<file path="config.mk">
export PLATFORM = ihp-sg13g2
export DESIGN_NAME = ddr_wr_data_capture
export DESIGN_NICKNAME = d
export VERILOG_FILES = /design/src/rtl/ddr_wr_data_capture_pkg.sv /design/src/rtl/ddr_wr_data_capture_cmd_fifo.sv /design/src/rtl/ddr_wr_data_capture.sv
export SDC_FILE = /design/constraint.sdc
export NUM_CORES = 1
export LEC_CHECK = 0
export ABC_AREA = 1
export CAP_MARGIN = 20
export CORE_MARGIN = 20
export CORE_UTILIZATION = 30
export DETAILED_ROUTE_END_ITERATION = 6
export DONT_BUFFER_PORTS = 1
export GPL_ROUTABILITY_DRIVEN = 0
export PLACE_DENSITY = 0.52
export SLEW_MARGIN = 20
export SYNTH_ARGS = -nofsm -noshare
export SYNTH_HDL_FRONTEND = slang
export SYNTH_HIERARCHICAL = 1
export SYNTH_SLANG_ARGS = --single-unit
export TNS_END_PERCENT = 1
</file>
<file path="constraint.sdc">
create_clock -name CK_t -period 3.3 [get_ports CK_t]
set_input_delay 0.33 -clock CK_t [delete_from_list [all_inputs] [get_ports CK_t]]
set_output_delay 0.33 -clock CK_t [all_outputs]
set_load 0.02 [all_outputs]
</file>
<file path="src/rtl/ddr_wr_data_capture_pkg.sv">
// Shared types and constants for the DDR write-data capture block.
// Command bundle, capture FSM states and burst/preamble encodings.
package ddr_wr_data_capture_pkg;

    typedef struct packed {
        logic [3:0] bl;
        logic [1:0] pre;
    } wr_cap_cmd_t;

    typedef enum logic [1:0] {
        IDLE,
        WAIT_PRE,
        CAPTURE,
        DONE
    } cap_state_e;

    localparam logic [3:0] BL4  = 4'd4;
    localparam logic [3:0] BL8  = 4'd8;
    localparam logic [1:0] PRE1 = 2'd1;
    localparam logic [1:0] PRE2 = 2'd2;

    // Anything other than the two legal encodings falls back to BL8 / 1-cycle
    function automatic wr_cap_cmd_t wr_cap_coerce(
        input logic [3:0] bl,
        input logic [1:0] pre
    );
        wr_cap_cmd_t c;
        c.bl  = (bl == BL4) ? BL4 : BL8;
        c.pre = (pre == PRE2) ? PRE2 : PRE1;
        return c;
    endfunction

endpackage

</file>
<file path="src/rtl/ddr_wr_data_capture_cmd_fifo.sv">
// Synchronous command FIFO for queued write commands.
// A push while full is taken only when a pop frees a slot in the same cycle.
module wr_cap_cmd_fifo
    import ddr_wr_data_capture_pkg::*;
#(
    parameter int DEPTH = 4
) (
    input  logic        clk,
    input  logic        rst_n,
    input  logic        push,
    input  logic        pop,
    input  wr_cap_cmd_t din,
    output wr_cap_cmd_t dout,
    output logic        full,
    output logic        empty
);

    localparam int AW = $clog2(DEPTH);

    wr_cap_cmd_t    mem [DEPTH];
    logic [AW:0]    wr_ptr_q;
    logic [AW:0]    rd_ptr_q;
    logic           do_push;
    logic           do_pop;

    assign empty   = (wr_ptr_q == rd_ptr_q);
    assign full    = (wr_ptr_q[AW] != rd_ptr_q[AW]) &&
                     (wr_ptr_q[AW-1:0] == rd_ptr_q[AW-1:0]);
    assign do_pop  = pop && !empty;
    assign do_push = push && (!full || do_pop);
    assign dout    = mem[rd_ptr_q[AW-1:0]];

    always_ff @(posedge clk or negedge rst_n) begin
        if (!rst_n) begin
            wr_ptr_q <= '0;
            rd_ptr_q <= '0;
        end else begin
            if (do_push)
                wr_ptr_q <= wr_ptr_q + 1'b1;
            if (do_pop)
                rd_ptr_q <= rd_ptr_q + 1'b1;
        end
    end

    always_ff @(posedge clk) begin
        if (do_push)
            mem[wr_ptr_q[AW-1:0]] <= din;
    end

endmodule

</file>
<file path="src/rtl/ddr_wr_data_capture.sv">
// DRAM-side write burst receiver: preamble detect, strobe-driven deserializer.
// Define WR_CAP_TIMEOUT_EN to bound the wait for the write preamble.
module ddr_wr_data_capture
    import ddr_wr_data_capture_pkg::*;
#(
    parameter int DQ_W        = 8,
    parameter int MAX_BL      = 8,
    parameter int CMD_DEPTH   = 4,
    parameter int TIMEOUT_CYC = 16
) (
    input  logic                   CK_t,
    input  logic                   reset_n,
    input  logic                   wr_cmd,
    input  logic [3:0]             wr_bl,
    input  logic [1:0]             wr_pre,
    input  logic [DQ_W-1:0]        dq,
    input  logic                   dqs_t,
    input  logic                   dqs_c,
    output logic [DQ_W*MAX_BL-1:0] wr_word,
    output logic                   wr_word_valid,
    output logic [3:0]             wr_word_bl,
    output logic                   busy,
    output logic                   cmd_full,
    output logic                   cmd_overflow,
    output logic                   dqs_err,
    output logic                   timeout_err
);

    localparam int WW = DQ_W * MAX_BL;

    cap_state_e        state_q;
    cap_state_e        state_d;
    wr_cap_cmd_t       cur_q;
    wr_cap_cmd_t       fifo_dout;
    logic              fifo_full;
    logic              fifo_empty;
    logic              fifo_pop;
    logic              cmd_drop;
    logic [1:0]        pre_cnt_q;
    logic [1:0]        pre_nxt;
    logic [3:0]        beat_cnt_q;
    logic [WW-1:0]     shift_q;
    logic              dqs_t_q;
    logic              dqs_err_q;
    logic              overflow_q;
    logic              toggle;
    logic              pre_hit;
    logic              pre_done;
    logic              last_beat;
    logic              to_hit;

    wr_cap_cmd_fifo #(
        .DEPTH (CMD_DEPTH)
    ) u_fifo (
        .clk   (CK_t),
        .rst_n (reset_n),
        .push  (wr_cmd),
        .pop   (fifo_pop),
        .din   (wr_cap_coerce(wr_bl, wr_pre)),
        .dout  (fifo_dout),
        .full  (fifo_full),
        .empty (fifo_empty)
    );

    // Idle bus (dqs_t=dqs_c=1) must not count as preamble
    assign pre_hit   = dqs_t && !dqs_c;
    assign pre_nxt   = pre_cnt_q + 2'd1;
    assign pre_done  = pre_hit && (pre_nxt == cur_q.pre);
    assign toggle    = dqs_t ^ dqs_t_q;
    assign last_beat = (beat_cnt_q == cur_q.bl - 4'd1);
    assign fifo_pop  = (state_q == IDLE) && !fifo_empty;
    assign cmd_drop  = wr_cmd && fifo_full && !fifo_pop;

`ifdef WR_CAP_TIMEOUT_EN
    localparam int TO_W = $clog2(TIMEOUT_CYC + 1);

    logic [TO_W-1:0] to_cnt_q;
    logic            timeout_q;

    assign to_hit = (state_q == WAIT_PRE) &&
                    (to_cnt_q == TO_W'(TIMEOUT_CYC - 1));

    always_ff @(posedge CK_t or negedge reset_n) begin
        if (!reset_n) begin
            to_cnt_q  <= '0;
            timeout_q <= 1'b0;
        end else begin
            if (fifo_pop)
                to_cnt_q <= '0;
            else if (state_q == WAIT_PRE)
                to_cnt_q <= to_cnt_q + 1'b1;
            timeout_q <= to_hit && !pre_done;
        end
    end

    assign timeout_err = timeout_q;
`else
    assign to_hit      = (TIMEOUT_CYC < 0);
    assign timeout_err = 1'b0;
`endif

    always_ff @(posedge CK_t or negedge reset_n) begin
        if (!reset_n)
            state_q <= IDLE;
        else
            state_q <= state_d;
    end

    always_comb begin
        state_d = state_q;
        unique case (state_q)
            IDLE: begin
                if (!fifo_empty)
                    state_d = WAIT_PRE;
            end
            WAIT_PRE: begin
                if (pre_done)
                    state_d = CAPTURE;
                else if (to_hit)
                    state_d = IDLE;
            end
            CAPTURE: begin
                if (!toggle)
                    state_d = IDLE;
                else if (last_beat)
                    state_d = DONE;
            end
            DONE: begin
                state_d = IDLE;
            end
        endcase
    end

    always_comb begin
        wr_word_valid = 1'b0;
        wr_word       = '0;
        wr_word_bl    = '0;
        if (state_q == DONE) begin
            wr_word_valid = 1'b1;
            wr_word       = shift_q;
            wr_word_bl    = cur_q.bl;
        end
    end

    assign busy         = (state_q != IDLE) || !fifo_empty;
    assign cmd_full     = fifo_full;
    assign cmd_overflow = overflow_q;
    assign dqs_err      = dqs_err_q;

    always_ff @(posedge CK_t or negedge reset_n) begin
        if (!reset_n) begin
            cur_q      <= '0;
            pre_cnt_q  <= '0;
            beat_cnt_q <= '0;
            shift_q    <= '0;
            dqs_t_q    <= 1'b0;
            dqs_err_q  <= 1'b0;
            overflow_q <= 1'b0;
        end else begin
            dqs_t_q   <= dqs_t;
            dqs_err_q <= (state_q == CAPTURE) && !toggle;
            if (cmd_drop)
                overflow_q <= 1'b1;
            unique case (state_q)
                IDLE: begin
                    if (fifo_pop) begin
                        cur_q     <= fifo_dout;
                        pre_cnt_q <= '0;
                        shift_q   <= '0;
                    end
                end
                WAIT_PRE: begin
                    pre_cnt_q <= pre_hit ? pre_nxt : 2'd0;
                    if (pre_done)
                        beat_cnt_q <= '0;
                end
                CAPTURE: begin
                    if (toggle) begin
                        for (int i = 0; i < MAX_BL; i++)
                            if (beat_cnt_q == 4'(i))
                                shift_q[i*DQ_W +: DQ_W] <= dq;
                        beat_cnt_q <= beat_cnt_q + 4'd1;
                    end else begin
                        shift_q <= '0;
                    end
                end
                DONE: begin
                    shift_q <= '0;
                end
            endcase
        end
    end

endmodule

</file>
Word level (Yosys, flattened, before mapping)
Memories as Yosys holds them, arrays and structs flattened. A register that Yosys moved wholly into a read port is not among the register bits.
Index checks and enable logic that the tools add are counted.

word-level totals
  register bits = 81
  RAM bits = 24
  input port bits = 19
  memories = 1

operators by class
  add/subtract/negate cells = 5
  eq/ne operators = 30
  muxes and demuxes = 29
  bitwise operators = 1
  reduce and logical (&&, ||, !) cells = 35

memory list
  name        words  width  rd ports  clocked after Yosys merged registers in  wr ports  RTL line                            RTL
  u_fifo.mem  4      6      1         1                                        1         ddr_wr_data_capture_cmd_fifo.sv:20  wr_cap_cmd_t mem [DEPTH];

operators by type and width
  cell                 count
  $mux 64              3
  $pmux 64 s3          1
  $mux 8               8
  $reduce_and 3->1     10
  $ne 3x2->1 const B   8
  $eq 4x3->1 const B   5
  $mux 4               4
  $mux 2               7
  $logic_and 1x1->1    9
  $eq 4x2->1 const B   2
  $ne 2x2->1 const B   4
  $pmux 2 s4           1
  $pmux 4 s2           1
  $add 3x1->3 const B  2
  $eq 2x2->1 const B   3
  $logic_not 1->1      6
  $reduce_bool 2->1    3
  $add 4x1->4 const B  1
  $eq 2x2->1           2
  $eq 4x1->1 const B   1
  $eq 4x4->1           1
  $logic_not 4->1      1
  $pmux 2 s2           1
  $reduce_and 2->1     2
  other kinds (11)     14

Longest topological paths before layout
Gate-level depths: netlist (run 1).

  depth after elaboration = 8
  mapped depth = 13
  mapped depth without buffers = 10

Modules after synthesis
Netlist (run 1), hierarchy kept.

by module, submodules not included
  module               instances  cells each  area each (sq um)  seq. area each (sq um)
  ddr_wr_data_capture  1          438         7,170.5            3,968.1
  wr_cap_cmd_fifo      1          186         2,877.6            1,469.7

Worst setup path after synthesis (run 1)
No wires, ideal clock.

  path type = flip-flop to flip-flop
  start point = register u_fifo.wr_ptr_q[1]
  end point = memory u_fifo/mem[1][0] (netlist name)
  setup time = 120 ps
  arrival time = 1,297 ps
  required time = 3,180 ps
  slack = 1,883 ps
  cell stages (with the launch flop) = 13
  buffers on the path = 2
  clock period less this slack = 1,417 ps
  cell sequence = dfrbpq_1 > xor2_1 > nor2_1 > nand2_1 > inv_1 > nor3_1 > buf_1 > inv_1 > nand3_1 > buf_8 > nand3_1 > nand2_1 > nand2_1

on the way
  longest elaborated chain between the ends = 8
  elaborated cells between the ends (all ways) = 11

RTL lines
  element                       RTL line                            RTL
  from (decl)                   ddr_wr_data_capture_cmd_fifo.sv:21  logic [AW:0] wr_ptr_q;
  from (signal assigned)        ddr_wr_data_capture_cmd_fifo.sv:39  wr_ptr_q <= wr_ptr_q + 1'b1;
  $eq 3x3->1                    ddr_wr_data_capture_cmd_fifo.sv:26  assign empty = (wr_ptr_q == rd_ptr_q);
  via fifo_empty                ddr_wr_data_capture.sv:36           logic fifo_empty;
  $logic_not 1->1               ddr_wr_data_capture.sv:71           assign fifo_pop = (state_q == IDLE) && !fifo_empty;
  $logic_and 1x1->1             ddr_wr_data_capture.sv:71
  via fifo_pop                  ddr_wr_data_capture.sv:37           logic fifo_pop;
  $logic_and 1x1->1             ddr_wr_data_capture_cmd_fifo.sv:29  assign do_pop = pop && !empty;
  $logic_or 1x1->1              ddr_wr_data_capture_cmd_fifo.sv:30  assign do_push = push && (!full || do_pop);
  $logic_and 1x1->1             ddr_wr_data_capture_cmd_fifo.sv:30
  $mux 1                        ddr_wr_data_capture_cmd_fifo.sv:46  if (do_push)
  $mux 1 (not written as such)  ddr_wr_data_capture_cmd_fifo.sv:47  mem[wr_ptr_q[AW-1:0]] <= din;
  to (decl)                     ddr_wr_data_capture_cmd_fifo.sv:20

The timed path passes the listed nets, and every way through them passes these cells.

Final worst setup path (run 1)
  start point = register state_q[1]
  end point = output wr_word[29]

on the way
  longest elaborated chain between the ends = 2

RTL lines
  element                 RTL line                    RTL
  from (decl)             ddr_wr_data_capture.sv:31   cap_state_e state_q;
  from (signal assigned)  ddr_wr_data_capture.sv:106  state_q <= state_d;
  $eq 2x2->1              ddr_wr_data_capture.sv:138  if (state_q == DONE) begin
  $mux 64                 ddr_wr_data_capture.sv:138
  to (decl)               ddr_wr_data_capture.sv:19   output logic [DQ_W*MAX_BL-1:0] wr_word,

Every way passes these cells.

==> run_results.csv, run 1 <==
group,metric,value,unit
status,status,"complete, but fails checks",
status,violations,"max-fanout violations",
global_routing,grt_pass1_vias,4244,
clock_network,path_clk_slew,0.03,ns
placement,hpwl,15200,um
pwr,ir_drop,13.1,mV
drt,wl,20100,um
global_routing,track_usage,5.49,%
layout,nFillCells,2138,
global_routing,antenna_found_initial,0,
floorplan,placementRows,47,
timing,hold_violations,0,
timing,drv_fanout,1,
clock_network,clock-root-buffer,"buf_8",
yosys,yosysTopAreaCell,"dfrbpq_1",
clock_network,cts_tree,"done",
worst_setup_path,crit_arrival,1.71,ns
timing,setup_ws,1.26,ns
floorplan,num_io_pins,93,
layout,regArea,5440,sq um
clock_network,ctsResizeCount,0,
clock_network,cts_max_level,4,
drt,vias,4060,
worst_setup_path,worstPathCellList,"nand2_1 > buf_1 > buf_1 > buf_1 > buf_1 > nor2b_1",
pwr,combPwrFrac,25.7,%
clock_network,numCtsBuffers,17,
drt,viasPerCell,6.05,
timing,period_share,61.7,%
floorplan,core,32400,sq um
yosys,syn_area,10000,sq um
timing,relSlewSlack,77.4,%
timing,maxSlewViolCount,0,
pwr,power_density,454,nW/um^2
clock_network,cts_setup_buffers,0,
yosys,yosysSeqAreaShare,54.1,%
worst_setup_path,slowest_delay,0.28,ns
worst_setup_path,path_delay_family,"buffers and inverters",
worst_setup_path,cp-start-kind,"flop",
placement,io_buffers,0,
clock_network,cts_hold_buf,0,
worst_hold_path,min_from,"dqs_t",
pwr,seqPwrFrac,51.8,%
worst_setup_path,cp_data_required_time,2.97,ns
timing,tightest_slew,0.566,ns
global_routing,grt_max_degree,88,
placement,placed_area,10000,sq um
floorplan,taps,0,
drt,antenna_left,0,
pwr,clockPowerShare,22.5,%
layout,antenna_cells,0,
layout,drive_gt1_share,7.30,%
floorplan,die_h,223,um
yosys,synth_top_area_share,54.1,%
yosys,yosysUniqueCellTypes,24,
worst_setup_path,endpoint_kind,"output pin",
global_routing,grt_pass1_wl,30600,um
pwr,p_switching,0.00137,W
yosys,syn_area_per_cell,16.1,sq um
clock_network,insertion_delay,0.30,ns
placement,dp_worst_setup_slack,1.48,ns
timing,finalSetupTns,0,ns
clock_network,clock_sinks,111,
yosys,synthCells,624,
drt,firstDrtPassIters,4,
clock_network,cts.path.max_buffers,2,
worst_setup_path,critPathMostFrequentCell,"buf_1",
yosys,yosysWarningCount,4,
worst_hold_path,hold_class,"input port to flop",
timing,rsz0062_at_grt,"no",
layout,design_area,10800,sq um
placement,dp_cells,653,
yosys,synth-seq-cells,111,
drt,drcViolationCount,0,
drt,wl_per_cell,29.9,um
layout,fin_util,33.3,%
yosys,synth_area_leaders,"dfrbpq_1 54%, nand2_1 11%, o21ai_1 7.8%, nor2b_1 6.1%, buf_8 3.1%",
layout,fin_cells,671,
pwr,cellInternalPower,0.00352,W
layout,multi_input_area,3940,sq um
worst_setup_path,crit_fanout,8,
yosys,ys.flop_type,"dfrbpq_1",
timing,setup_viol,0,
layout,fin_nets,691,
timing,fmax,0.491,GHz
worst_setup_path,crit_start,"state_q[1]",
pwr,p_leak,1390,nW
floorplan,die_area,49700,sq um
floorplan,fp.dieW,223,um
flow_run,cap_violations,0,
layout,area_growth,7.33,%
worst_setup_path,regToRegStartpoint,"u_fifo/wr_ptr_q[1]",
worst_setup_path,critPathKind,"flop to output pin",
worst_setup_path,cp.buffers_inverters,4,
global_routing,grt_overflow,0,
floorplan,initial_utilization,31.0,%
yosys,yosysMostFrequentCell,"nand2_1",
timing,clock_skew,0.00747,ns
drt,first_iter_violations,141,
worst_setup_path,crit_path_top_delay_cell,"nand2_1",
timing,period_needed,2.04,ns
pwr,switching_share,28.0,%
yosys,yosys-top-cells-count,"146 x nand2_1, 111 x dfrbpq_1, 86 x o21ai_1, 68 x nor2b_1, 28 x inv_1",
-- state kept, by name, summed over array words and instances, names as in the netlist --
name             count
u_fifo/mem          24
u_fifo/wr_ptr_q      3
dqs_t_q              1
cmd_overflow         1
pre_cnt_q            2
shift_q             64
dqs_err              1
cur_q                6
beat_cnt_q           4
u_fifo/rd_ptr_q      3
state_q              2
-- cells by family after synthesis --
family,synth area share (%)
simple gates,28.5
flops,54.1
compound gates,8.13
buf+inv,6.54
xor+xnor,2.02
mux,0.542
other cells,0.144
-- cell type report --
cell class	count	share of cell area, %
inverters	31	1.62
repair buffers	33	2.22
clock inverters	1	0.0505
clock buffers	17	6.95
flip-flops and latches	111	50.4
multi-input cells	445	36.5
tie cells	33	2.22
-- worst paths after layout --
| kind | end | slack (ns) | cells past startpoint |
|---|---|---|---|
| worst max-delay path | wr_word[29] | 1.26 | 6 |
| worst min-delay path | dqs_t_q | 0.06 | 0 |
| worst max register to register | shift_q[48] | 1.51 | 12 |
| worst min register to register | shift_q[16] | 0.28 | 2 |
| max in group asynchronous | u_fifo/rd_ptr_q[2] | 3.10 | 0 |
| min in group asynchronous | shift_q[62] | 0.13 | 0 |
-- cell usage in the layout (no fill, tap or decap), types with 9 or more instances in the layout --
| master | synthesis | layout |
|---|---|---|
| buf_1 | 13 | 33 |
| buf_16 | 0 | 16 |
| dfrbpq_1 | 111 | 111 |
| inv_1 | 28 | 29 |
| nand2_1 | 146 | 146 |
| nand2_2 | 25 | 25 |
| nand2b_1 | 14 | 14 |
| nand3_1 | 23 | 23 |
| nand4_1 | 26 | 26 |
| nor2_1 | 23 | 23 |
| nor2b_1 | 68 | 68 |
| o21ai_1 | 86 | 86 |
| tiehi | 1 | 24 |
| tielo | 1 | 9 |
-- layer usage --
metal   wire length [um]  global-route usage (%)  vias up
Metal1                 -                       -     2176
Metal2             10800                    13.6     1841
Metal3              9040                    8.76       41
Metal4               196                  0.0803        2
Metal5                10                       0        -
-- power by group through the flow --
| stage | combinational (W) | sequential [W] | clock, W |
|---|---|---|---|
| CTS | 0.00127 | 0.00254 | 0.00112 |
| global route | 0.00142 | 0.00257 | 0.00117 |
| detailed placement | 0.00126 | 0.00256 | 0 |
| floorplan | 0.00122 | 0.00248 | 0 |
| finish | 0.00126 | 0.00254 | 0.00110 |
| global placement | 0.00123 | 0.00255 | 0 |
-- stage by stage --
| step | total power (W) | hold slack, ns |
|---|---|---|
| detailed placement | 0.00382 | 0.280 |
| global route | 0.00516 | 0.0417 |
| floorplan | 0.00370 | 0.263 |
| CTS | 0.00494 | 0.0555 |
| finish | 0.00490 | 0.0625 |
| global placement | 0.00378 | 0.274 |
-- worst reg2reg max path: stages, from the launching register on --
cell and delay, ns:
dfrbpq_1 0.23, xor2_1 0.13, nor2_1 0.10, nand2_1 0.08, inv_1 0.06, nand2_1 0.17
inv_1 0.14, nor2_2 0.11, o21ai_1 0.14, buf_1 0.20, buf_1 0.17, nand2_1 0.09
o21ai_1 0.05
(Power assumes the default switching activity.)
==> run 2: changes to the inputs <==
clock period = 2 ns   (was 3.3 ns; I/O delays follow)
==> run 2 against run 1 <==
Effect of this change: the run still ends with max-fanout violations unresolved; combinational power rose by 69%; sequential power increased by 65%; first-iteration DRC count down 11%; total power rose by 66%; critical path depth is the same; core utilization is 0.25 points higher; sequential share of layout area fell by 0.38 points; clock power increased by 65%; die area unchanged; setup slack got worse by 1.0 ns; cell count grew 0.89%; non-clock buffer count up 6; critical path type unchanged; critical endpoint is now wr_word[62]; largest cell class unchanged; largest power group unchanged.
==> run_results.csv, run 2 (same netlist as run 1, synthesis figures left out) <==
group,metric,value,unit
status,status,"complete, but fails checks",
status,violations,"max-fanout violations",
timing,drv_fanout,1,
floorplan,placementRows,47,
floorplan,die_area,49700,sq um
worst_setup_path,r2r_setup_slack,0.45,ns
layout,regMostFlops,"shift_q",
worst_setup_path,endpoint_kind,"output pin",
drt,wl,20000,um
global_routing,grt_pass1_vias,4285,
worst_setup_path,critPathKind,"flop to output pin",
worst_setup_path,worstPathCellList,"nand2_1 > buf_4 > buf_4 > buf_1 > buf_1 > nor2b_1",
global_routing,grt_overflow,0,
floorplan,initial_utilization,31.0,%
layout,final_common_cell,"nand2_1",
timing,rsz0062_at_grt,"no",
clock_network,cts_hold_buf,1,
floorplan,num_io_pins,93,
worst_setup_path,crit_path_top_delay_cell,"nand2_1",
drt,antenna_left,0,
layout,largest_reg_flops,64,
pwr,clockPowerShare,22.4,%
placement,hpwl,15100,um
floorplan,die_h,223,um
timing,maxSlewViolCount,0,
placement,dp_worst_setup_slack,0.478,ns
clock_network,insertion_delay,0.30,ns
floorplan,core,32400,sq um
timing,setup_viol,0,
clock_network,cts_tree,"done",
worst_setup_path,cp-start-kind,"flop",
pwr,p_leak,1390,nW
drt,vias,4172,
timing,setup_ws,0.243,ns
placement,io_buffers,0,
layout,antenna_cells,0,
pwr,switching_share,28.1,%
drt,wl_metal3,9390,um
clock_network,cts.path.max_buffers,2,
timing,period_needed,1.76,ns
layout,multi_input_area,3940,sq um
global_routing,track_usage,5.49,%
flow_run,cap_violations,0,
worst_setup_path,crit_fanout,8,
pwr,cellInternalPower,0.00584,W
layout,design_area,10900,sq um
layout,nFillCells,2132,
layout,drive_gt1_share,7.98,%
drt,wl_metal2,10400,um
worst_setup_path,regToRegStartpoint,"u_fifo/wr_ptr_q[1]",
clock_network,numCtsBuffers,17,
timing,relSlewSlack,81.1,%
placement,placed_area,10100,sq um
worst_setup_path,timing.reg2reg.worst_path_depth,10,
clock_network,path_clk_slew,0.03,ns
floorplan,taps,0,
worst_setup_path,slowest_delay,0.26,ns
pwr,power_density,748,nW/um^2
drt,viasPerCell,6.16,
worst_hold_path,hold_class,"input port to asynchronous set/reset pin",
clock_network,ctsResizeCount,0,
layout,fin_nets,697,
timing,clock_skew,0.00950,ns
timing,fmax,0.569,GHz
pwr,p_switching,0.00229,W
worst_setup_path,cp.buffers_inverters,4,
pwr,combPwrFrac,26.3,%
clock_network,cts_max_level,4,
global_routing,grt_max_degree,88,
timing,tightest_slew,0.475,ns
clock_network,cts_setup_buffers,0,
worst_setup_path,crit_arrival,1.56,ns
worst_setup_path,worst-path-stages,6,
layout,final_cell_mix,"146 x nand2_1, 111 x dfrbpq_1, 86 x o21ai_1, 68 x nor2b_1, 32 x buf_1",
drt,wl_per_cell,29.6,um
timing,finalSetupTns,0,ns
clock_network,clock-root-buffer,"buf_8",
worst_setup_path,r2r-end,"shift_q[7]",
global_routing,antenna_found_initial,0,
timing,hold_violations,0,
floorplan,fp.dieW,223,um
drt,metal4_length,192,um
timing,period_share,87.8,%
layout,area_growth,8.14,%
drt,firstDrtPassIters,4,
layout,regArea,5440,sq um
drt,drcViolationCount,0,
drt,first_iter_violations,126,
pwr,seqPwrFrac,51.3,%
pwr,ir_drop,7.65,mV
global_routing,grt_pass1_wl,30400,um
worst_setup_path,cp_data_required_time,1.80,ns
worst_setup_path,path_delay_family,"buffers and inverters",
clock_network,clock_sinks,111,
-- run 2: cell count changes in the layout (fill, tap and decap cells not counted) --
cell           delta
buf_1             -1
buf_2             +3
buf_4             +2
dlygate4sd3_1     +2
-- run 2: area by class of cell --
cell class,instances,share of cell area (%)
Tie cell,33,2.20
Timing Repair Buffer,39,2.96
Multi-Input combinational cell,445,36.2
Clock inverter,1,0.0501
Inverter,31,1.60
Sequential cell,111,50.0
Clock buffer,17,6.90
-- run 2: stage by stage --
step           utilization, %  hold slack, ns  power [W]  std cells
2_1_floorplan               -           0.232    0.00611        655
3_3_place_gp             31.1           0.240    0.00630        657
3_5_place_dp             31.1           0.239    0.00635        657
4_1_cts                  33.5         0.00679    0.00820        676
5_1_grt                  33.5          0.0139    0.00859        677
6_report                 33.5         0.00816    0.00813        677
-- run 2: power groups by stage --
stage | clock network (W) | registers (W) | logic (W)
after floorplan | 0 | 0.00410 | 0.00201
after global routing | 0.00195 | 0.00423 | 0.00242
after detailed placement | 0 | 0.00421 | 0.00214
final | 0.00182 | 0.00418 | 0.00213
after global placement | 0 | 0.00419 | 0.00210
after CTS | 0.00187 | 0.00418 | 0.00216
-- run 2: worst max path at each step --
stage / slack (ns) / to / from
final: 0.24 / wr_word[62] / state_q[1]
after global routing: 0.06 / wr_word[62] / state_q[1]
after CTS: 0.18 / wr_word[62] / state_q[1]
after detailed placement: 0.48 / shift_q[7] / u_fifo/wr_ptr_q[1]
after global placement: 0.52 / shift_q[3] / u_fifo/wr_ptr_q[1]
after floorplan: 0.58 / u_fifo/mem[1][0] / u_fifo/wr_ptr_q[1]
-- run 2: routing by layer --
metal / global-route usage (%) / part of all wire, % / vias up
Metal1: - / - / 2182
Metal2: 13.3 / 52 / 1946
Metal3: 9.08 / 47 / 44
Metal4: 0.0357 / 0.96 / 0
Metal5: 0 / 0 / -
==> run 3: changes to the inputs <==
--- a/config.mk
+++ b/config.mk
@@ -7,5 +7,4 @@
 export LEC_CHECK = 0
 export ABC_AREA = 1
-export CAP_MARGIN = 20
 export CORE_MARGIN = 20
 export CORE_UTILIZATION = 30
==> constraint.sdc (replaced) <==
create_clock -name CK_t -period 2 [get_ports CK_t]
set_input_delay 0.4 -clock CK_t [delete_from_list [all_inputs] [get_ports CK_t]]
set_output_delay 0.4 -clock CK_t [all_outputs]
set_load 0.02 [all_outputs]
==> run 3 against run 2 <==
Effect of this change: the run still ends with max-fanout violations unresolved; worst hold slack better by 0.13 ns; total power increased by 0.49%; critical path depth shrank 1; cell area shrank 0.12%; sequential cell count did not move; largest cell class unchanged; clock power about the same; core utilization barely moved; maximum frequency decreased by 1.8%; sequential share of layout area is 0.059 points higher; via count decreased by 1.2%.
==> run_results.csv, run 3 (same netlist as run 1, synthesis figures left out) <==
group,metric,value,unit
status,status,"complete, but fails checks",
status,violations,"max-fanout violations",
worst_setup_path,crit_arrival,1.39,ns
floorplan,placementRows,47,
worst_hold_path,holdPathEnd,"dqs_t_q",
layout,design_area,10900,sq um
floorplan,die_h,223,um
clock_network,cts_max_level,4,
layout,final_cell_mix,"145 x nand2_1, 111 x dfrbpq_1, 86 x o21ai_1, 68 x nor2b_1, 33 x buf_1",
worst_hold_path,hold_class,"input port to flop",
global_routing,antenna_found_initial,0,
layout,nFillCells,2127,
pwr,p_leak,1390,nW
drt,first_iter_violations,186,
timing,tightest_slew,0.515,ns
floorplan,initial_utilization,31.0,%
global_routing,grt_pass1_vias,4223,
timing,drv_fanout,1,
floorplan,num_io_pins,93,
floorplan,core,32400,sq um
drt,wl_per_cell,29.5,um
drt,viasPerCell,6.11,
worst_hold_path,min_from,"dqs_t",
worst_setup_path,cp-start-kind,"flop",
layout,largest_reg_flops,64,
drt,drcViolationCount,0,
worst_setup_path,crit_start,"state_q[1]",
timing,setup_ws,0.212,ns
clock_network,path_clk_slew,0.03,ns
worst_setup_path,timing.reg2reg.worst_path_depth,11,
worst_setup_path,endpoint_kind,"output pin",
clock_network,clock_sinks,111,
floorplan,fp.dieW,223,um
layout,area_growth,8.02,%
clock_network,clock-root-buffer,"buf_8",
drt,wl_metal2,10600,um
timing,period_needed,1.79,ns
worst_setup_path,r2r_setup_slack,0.32,ns
global_routing,grt_max_degree,88,
worst_hold_path,whs_path_depth,0,
floorplan,taps,0,
timing,rsz0062_at_grt,"no",
layout,regMostFlops,"shift_q",
clock_network,insertion_delay,0.30,ns
drt,wl_metal3,9070,um
worst_setup_path,critPathKind,"flop to output pin",
drt,wl,19900,um
flow_run,cap_violations,0,
timing,relSlewSlack,79.5,%
pwr,ir_drop,8.04,mV
global_routing,grt_overflow,0,
timing,clock_skew,0.00911,ns
timing,setup_viol,0,
layout,fin_util,33.5,%
drt,vias,4122,
clock_network,cts.path.max_buffers,2,
placement,io_buffers,0,
worst_setup_path,r2r-end,"shift_q[49]",
floorplan,die_area,49700,sq um
layout,drive_gt1_share,8.00,%
drt,metal4_length,299,um
layout,fin_nets,695,
drt,antenna_left,0,
layout,antenna_cells,0,
global_routing,track_usage,5.36,%
clock_network,numCtsBuffers,17,
worst_setup_path,crit_fanout,8,
timing,period_share,89.4,%
timing,hold_violations,0,
global_routing,grt_pass1_wl,29900,um
drt,firstDrtPassIters,4,
pwr,power_density,753,nW/um^2
layout,final_common_cell,"nand2_1",
worst_setup_path,regToRegStartpoint,"u_fifo/wr_ptr_q[0]",
timing,maxSlewViolCount,0,
clock_network,cts_tree,"done",
placement,hpwl,14900,um
worst_setup_path,cp_data_required_time,1.60,ns
placement,placed_area,10100,sq um
timing,fmax,0.559,GHz
placement,dp_worst_setup_slack,0.316,ns
timing,finalSetupTns,0,ns
-- run 3: through the flow --
stage,instances,power [W],hold slack (ns)
final,675,0.00817,0.135
after global routing,675,0.00863,0.118
after floorplan,655,0.00611,0.263
after global placement,657,0.00632,0.274
after detailed placement,657,0.00638,0.276
after CTS,675,0.00824,0.128
-- run 3: final cells by class --
type | count | area (sq um) | area share, %
flip-flops and latches | 111 | 5440 | 50.1
multi-input cells | 445 | 3940 | 36.3
clock buffers | 17 | 749 | 6.90
repair buffers | 37 | 305 | 2.81
tie cells | 33 | 240 | 2.21
inverters | 31 | 174 | 1.60
clock inverters | 1 | 5.44 | 0.0502
-- run 3: per-layer routing --
layer	part of all wire (%)	up-vias	global-route usage, %
Metal1	-	2177	-
Metal2	53	1884	13.0
Metal3	45	59	8.84
Metal4	1.5	2	0
Metal5	0.045	-	0
-- run 3: worst max path at each step --
stage | slack, ns | depth (start not counted) | endpoint
global route | 0.07 | 11 | shift_q[49]
CTS | 0.07 | 5 | wr_word[62]
global placement | 0.32 | 11 | shift_q[50]
finish | 0.21 | 5 | wr_word[62]
detailed placement | 0.32 | 11 | shift_q[50]
floorplan | 0.58 | 12 | u_fifo/mem[1][0]
-- run 3: worst max-delay path, cell delays in order (launching register included) --
cell      delay, ns
dfrbpq_1       0.24
nand2_2        0.18
buf_1          0.17
buf_1          0.15
buf_1          0.15
nor2b_1        0.21
-- run 3: where the power goes --
group	internal [W]	switching, W
Sequential	0.00389	0.000286
Combinational	0.000788	0.00138
Clock	0.00120	0.000629
Total	0.00587	0.00230
-- run 3: timing repair --
action                     CTS  global route
setup endpoints to repair    0            10
setup buffers                0             0
hold buffers                 0             0
resized for setup            0             1
